[src/rtl/alu_column_mac.sv]
// alu_column_mac: computes one 4-row result column per ALU_en handshake.
// Each row is an 8-step dot product of a coefficient-ROM row and one X column.
// The finished column is written with a single web pulse. ALU_done pulses
// once, after the fourth column of a matrix run has been written.
module alu_column_mac #(
   parameter int DATA_W = 8,
   parameter int ROWS   = 4,
   parameter int K_LEN  = 8,
   parameter int COLS   = 4,
   parameter int ACC_W  = 2*DATA_W+3
) (
   input  logic                    clk,
   input  logic                    rst,
   input  logic                    ALU_en,
   input  logic [ROWS*DATA_W-1:0]  coef_in,
   input  logic [DATA_W-1:0]       x_in,
   output logic [2:0]              coef_addr,
   output logic [4:0]              x_sel,
   output logic                    web,
   output logic [1:0]              ram_addr,
   output logic [ROWS*ACC_W-1:0]   ram_din,
   output logic                    ALU_done
);

   typedef enum logic [2:0] {
      IDLE  = 3'd0,
      RUN   = 3'd1,
      DRAIN = 3'd2,
      WRITE = 3'd3,
      HOLD  = 3'd4
   } state_t;

   state_t     state;
   logic [2:0] k;      // MAC step being issued to the ROM and X memory
   logic [1:0] col;    // result column; survives IDLE between columns
   logic       valid;  // ROM/X data for an issued step is present this cycle
   logic       last;   // the column about to be written is the final one
   logic       start;

   // A start is any sampled ALU_en while idle.
   assign start = (state == IDLE) && ALU_en;

   // The step counter and column index are registers, so these outputs are
   // registered and carry no combinational path from any input.
   assign coef_addr = k;
   assign x_sel     = {col, k};
   assign ram_addr  = col;

   // Sequencer: column control, valid pipe and the write/done strobes.
   always_ff @(posedge clk) begin
      if (!rst) begin
         state    <= IDLE;
         k        <= '0;
         col      <= '0;
         valid    <= 1'b0;
         last     <= 1'b0;
         web      <= 1'b0;
         ALU_done <= 1'b0;
      end else begin
         valid    <= (state == RUN);
         web      <= 1'b0;
         ALU_done <= 1'b0;
         case (state)
            IDLE: begin
               if (ALU_en) begin
                  state <= RUN;
                  k     <= '0;
                  last  <= 1'b0;
               end
            end
            RUN: begin
               if (k == 3'(K_LEN-1)) begin
                  state <= DRAIN;
                  k     <= '0;
               end else begin
                  k <= k + 3'd1;
               end
            end
            DRAIN: begin
               // The final step is accumulated this cycle; the write follows.
               state <= WRITE;
               web   <= 1'b1;
               last  <= (col == 2'(COLS-1));
            end
            WRITE: begin
               state    <= HOLD;
               col      <= col + 2'd1;
               ALU_done <= last;
            end
            HOLD: begin
               // A still-high ALU_en must not retrigger the next column.
               if (!ALU_en) state <= IDLE;
            end
            default: state <= IDLE;
         endcase
      end
   end

   genvar gi;
   generate
      for (gi = 0; gi < ROWS; gi++) begin : g_row
         logic [2*DATA_W-1:0] prod;
         logic [ACC_W-1:0]    acc;

         assign prod = coef_in[gi*DATA_W +: DATA_W] * x_in;
         assign ram_din[gi*ACC_W +: ACC_W] = acc;

         // Per-row accumulator, cleared on start and on reset.
         always_ff @(posedge clk) begin
            if (!rst) begin
               acc <= '0;
            end else if (start) begin
               acc <= '0;
            end else if (valid) begin
               acc <= acc + {{(ACC_W-2*DATA_W){1'b0}}, prod};
            end
         end
      end
   endgenerate

endmodule

[config.mk]
export PLATFORM = ihp-sg13g2
export DESIGN_NAME = alu_column_mac
export DESIGN_NICKNAME = d
export VERILOG_FILES = /design/src/rtl/alu_column_mac.sv
export SDC_FILE = /design/constraint.sdc
export NUM_CORES = 1
export LEC_CHECK = 0
export BUFFER_PORTS_ARGS = -buffer_cell sg13g2_buf_4
export CORE_MARGIN = 18
export CORE_UTILIZATION = 45
export DETAILED_ROUTE_END_ITERATION = 10
export GPL_TIMING_DRIVEN = 0
export HOLD_SLACK_MARGIN = 0.1
export PLACE_DENSITY = 0.67
export SLEW_MARGIN = 20
export SYNTH_ARGS = -nofsm -noshare
export SYNTH_HDL_FRONTEND = slang
export SYNTH_SLANG_ARGS = --single-unit
[constraint.sdc]
create_clock -name clk -period 3.9 [get_ports clk]
set_input_delay 1.17 -clock clk [delete_from_list [all_inputs] [get_ports clk]]
set_output_delay 1.17 -clock clk [all_outputs]
set_load 0.005 [all_outputs]
==> flow_summary.json <==
{
  "clk_pin_slew_ns": 0.03,
  "hp-start": "last",
  "drv_fanout": 1,
  "leakage_nw": 2100,
  "ys_types": 36,
  "yosys-top-cells-count": "nand2_1, xnor2_1, nor2_1",
  "area_delta_synth_final_pct": 29.3,
  "hold_path_depth": 1,
  "ant_nets": 0,
  "cp_slowest_cell": "xnor2_1",
  "worst_setup_path_start_kind": "input port",
  "finalSetupViolations": 15,
  "routedWlPerCell_um": 28.1,
  "core-area_um2": 70900,
  "htreeDepth": 4,
  "yosysSeqAreaShare_pct": 13.3,
  "drtIter0Drc": 1903,
  "period_minus_slack_ns": 4.06,
  "tightest_slew_ns": 0.500,
  "grt_pass1_vias": 20500,
  "path_cells": "buf_16 -> buf_16 -> buf_2 -> nand2_1 -> xnor2_1 -> xnor2_1 -> xor2_1 -> xnor2_1 -> o21ai_1 -> a221oi_1 -> buf_2 -> a21oi_2 -> o21ai_1 -> buf_2 -> nand4_1 -> buf_1 -> a221oi_1 -> nor3_2 -> and3_2 -> nor3_2 -> a221oi_1 -> buf_4 -> or3_1 -> a21oi_1",
  "ys_top_cells_by_area": "xnor2_1, dfrbpq_1, nand2_1",
  "crit_buf_inv": 7,
  "insertion_delay_ns": 0.32,
  "synth.largest_area_cell": "xnor2_1",
  "crit_family": "compound AO/OA/AOI/OAI gates",
  "ys_warn_count": 1,
  "synth_cells": 2909,
  "final_cells": 3603,
  "drcViolationCount": 0,
  "detailed_place_hpwl_um": 76600,
  "rrSetupSlack_ns": 0.77,
  "ir_drop_v": 0.00559,
  "slew_headroom_pct": 80.1,
  "status": "complete, but fails checks",
  "dr.pass1.iters": 5,
  "postCtsHoldBufs": 0,
  "fin_skew_ns": 0.00971,
  "dieArea_um2": 92600,
  "reg2reg_from": "g_row[2].acc[1]",
  "synth_ff_type": "dfrbpq_1",
  "final_layout_size_suffix_gt1_share_pct": 14.1,
  "cp_max_fo": 5,
  "cts_root_buffer": "buf_8",
  "required_ns": 4.08,
  "stdcell_area_um2": 41900,
  "synth_top_area_share_pct": 17.4,
  "avgSynthCellArea_um2": 11.1,
  "grt_max_degree": 17,
  "hold_ws_ns": 0.282,
  "timing.rr.end": "g_row[2].acc[18]",
  "io_pins": 131,
  "placed_cell_area_um2": 35300,
  "drv_cap": 0,
  "die_h_um": 304,
  "power.density_nw_per_um2": 152,
  "cp.arrival_ns": 4.24,
  "rows": 70,
  "path_class": "input port to flip-flop",
  "n_antenna_cell": 0,
  "max_freq_mhz": 246,
  "final_nets": 3640,
  "grt_pass1_wl_um": 143000,
  "vias": 22900,
  "dpl.cell_count": 3216,
  "hp-class": "flip-flop to flip-flop",
  "grt_usage_pct": 13.3,
  "tap_cells": 0,
  "period_share_pct": 104,
  "cp-end-kind": "flip-flop",
  "cts_buffer_depth": 2,
  "place_congestion": 0.479,
  "wirelength_um": 101000,
  "slew_violations": 0,
  "viasPerCell": 6.35,
  "syn-cell-area_um2": 32400,
  "cts_tree": "built",
  "cts_inserted_buffers": 17,
  "synth_most_common_cell": "nand2_1",
  "grt_overflow_total": 0,
  "failed_checks": "max-fanout violations, negative setup slack",
  "worstHoldEndpoint": "ALU_done",
  "die_w_um": 304,
  "grt_antenna_before_repair": 0,
  "clock-sinks": 88,
  "worst_slack_ns": -0.163,
  "rsz0062_at_grt": "true",
  "reg2regPathDepth": 22,
  "ys_seq_elements": 88,
  "hold_violations": 0,
  "critPathMaxStageDelay_ns": 0.24,
  "initial_core_util_pct": 45.7,
  "io_buffers": 94
}
-- power by group --
part           switching, mW  total [mW]  internal (mW)
Combinational           2.20        4.05           1.85
Clock                  0.366       0.990          0.622
Sequential            0.0300        1.31           1.28
Total                   2.59        6.35           3.75
-- area by class of cell --
type | count | area, µm²
Buffer | 285 | 3700
Clock buffer | 17 | 749
Clock inverter | 8 | 43.5
Fill cell | 3968 | 29000
Inverter | 100 | 553
Multi-Input combinational cell | 2419 | 25000
Sequential cell | 88 | 4310
Tie cell | 88 | 639
Timing Repair Buffer | 598 | 6830
-- metrics by stage --
stage               worst slack [ns]  total power [mW]  setup TNS [ns]  utilization (%)
floorplan                     0.0787              3.87               0                -
global placement              -0.635              4.38          -12.67             48.5
detailed placement             -1.34              4.52          -38.80             49.8
CTS                         -0.00503              5.88        -0.00503             54.4
global route                  -0.295              6.74           -3.66             59.1
finish                        -0.163              6.35          -0.964             59.1
-- timing repair --
action	4_1_cts	5_1_grt
hold endpoints to repair	0	0
pin swaps	150	263
endpoints found under the setup margin	40	30
resized for setup	246	216
setup buffers	188	193
-- placed cells by master, fill, tap and decap left out, types with 19 or more instances in the layout --
cell,instances
tiehi,88
nand2_2,47
and2_1,80
buf_1,523
nor3_2,19
a21oi_1,187
dfrbpq_1,88
xor2_1,109
and3_1,19
a221oi_1,44
nand2_1,402
xnor2_1,388
nor2_1,278
o21ai_1,276
inv_1,105
buf_8,57
nand3b_1,19
or2_1,55
nor2b_1,47
nor3_1,43
a21o_1,51
buf_2,110
buf_16,68
a21oi_2,26
nand4_1,58
buf_4,142
nand3_1,52
nand2b_1,58
a22oi_1,82
-- cells by family after synthesis --
group / synth area share (%)
flops: 13.3
other cells: 0.0224
buf+inv: 11.0
simple gates: 32.0
compound gates: 20.5
mux: 0.841
xor+xnor: 22.3
-- sequential cells by signal, indices dropped and copies added (netlist names) --
| name | flops |
|---|---|
| g_row.acc | 76 |
| web | 1 |
| ram_addr | 2 |
| last | 1 |
| coef_addr | 3 |
| state | 3 |
| ALU_done | 1 |
| valid | 1 |
-- worst max-delay path by stage --
| stage | start | endpoint | slack (ns) | cells past startpoint |
|---|---|---|---|---|
| after global routing | x_in[0] | g_row[3].acc[18] | -0.30 | 24 |
| after CTS | x_in[2] | g_row[0].acc[17] | -0.005 | 25 |
| after detailed placement | x_in[4] | g_row[0].acc[17] | -1.34 | 25 |
| after global placement | x_in[3] | g_row[1].acc[18] | -0.64 | 23 |
| after floorplan | coef_in[26] | g_row[3].acc[18] | 0.08 | 22 |
| final | x_in[0] | g_row[3].acc[17] | -0.16 | 24 |
-- routing by layer --
layer	track usage, %	vias up	wire length, µm
Metal1	-	11000	-
Metal2	31.5	10300	47200
Metal3	20.7	1502	42000
Metal4	2.37	68	11400
Metal5	0.0882	-	647
Note: power is estimated with default switching activity, not from simulation.
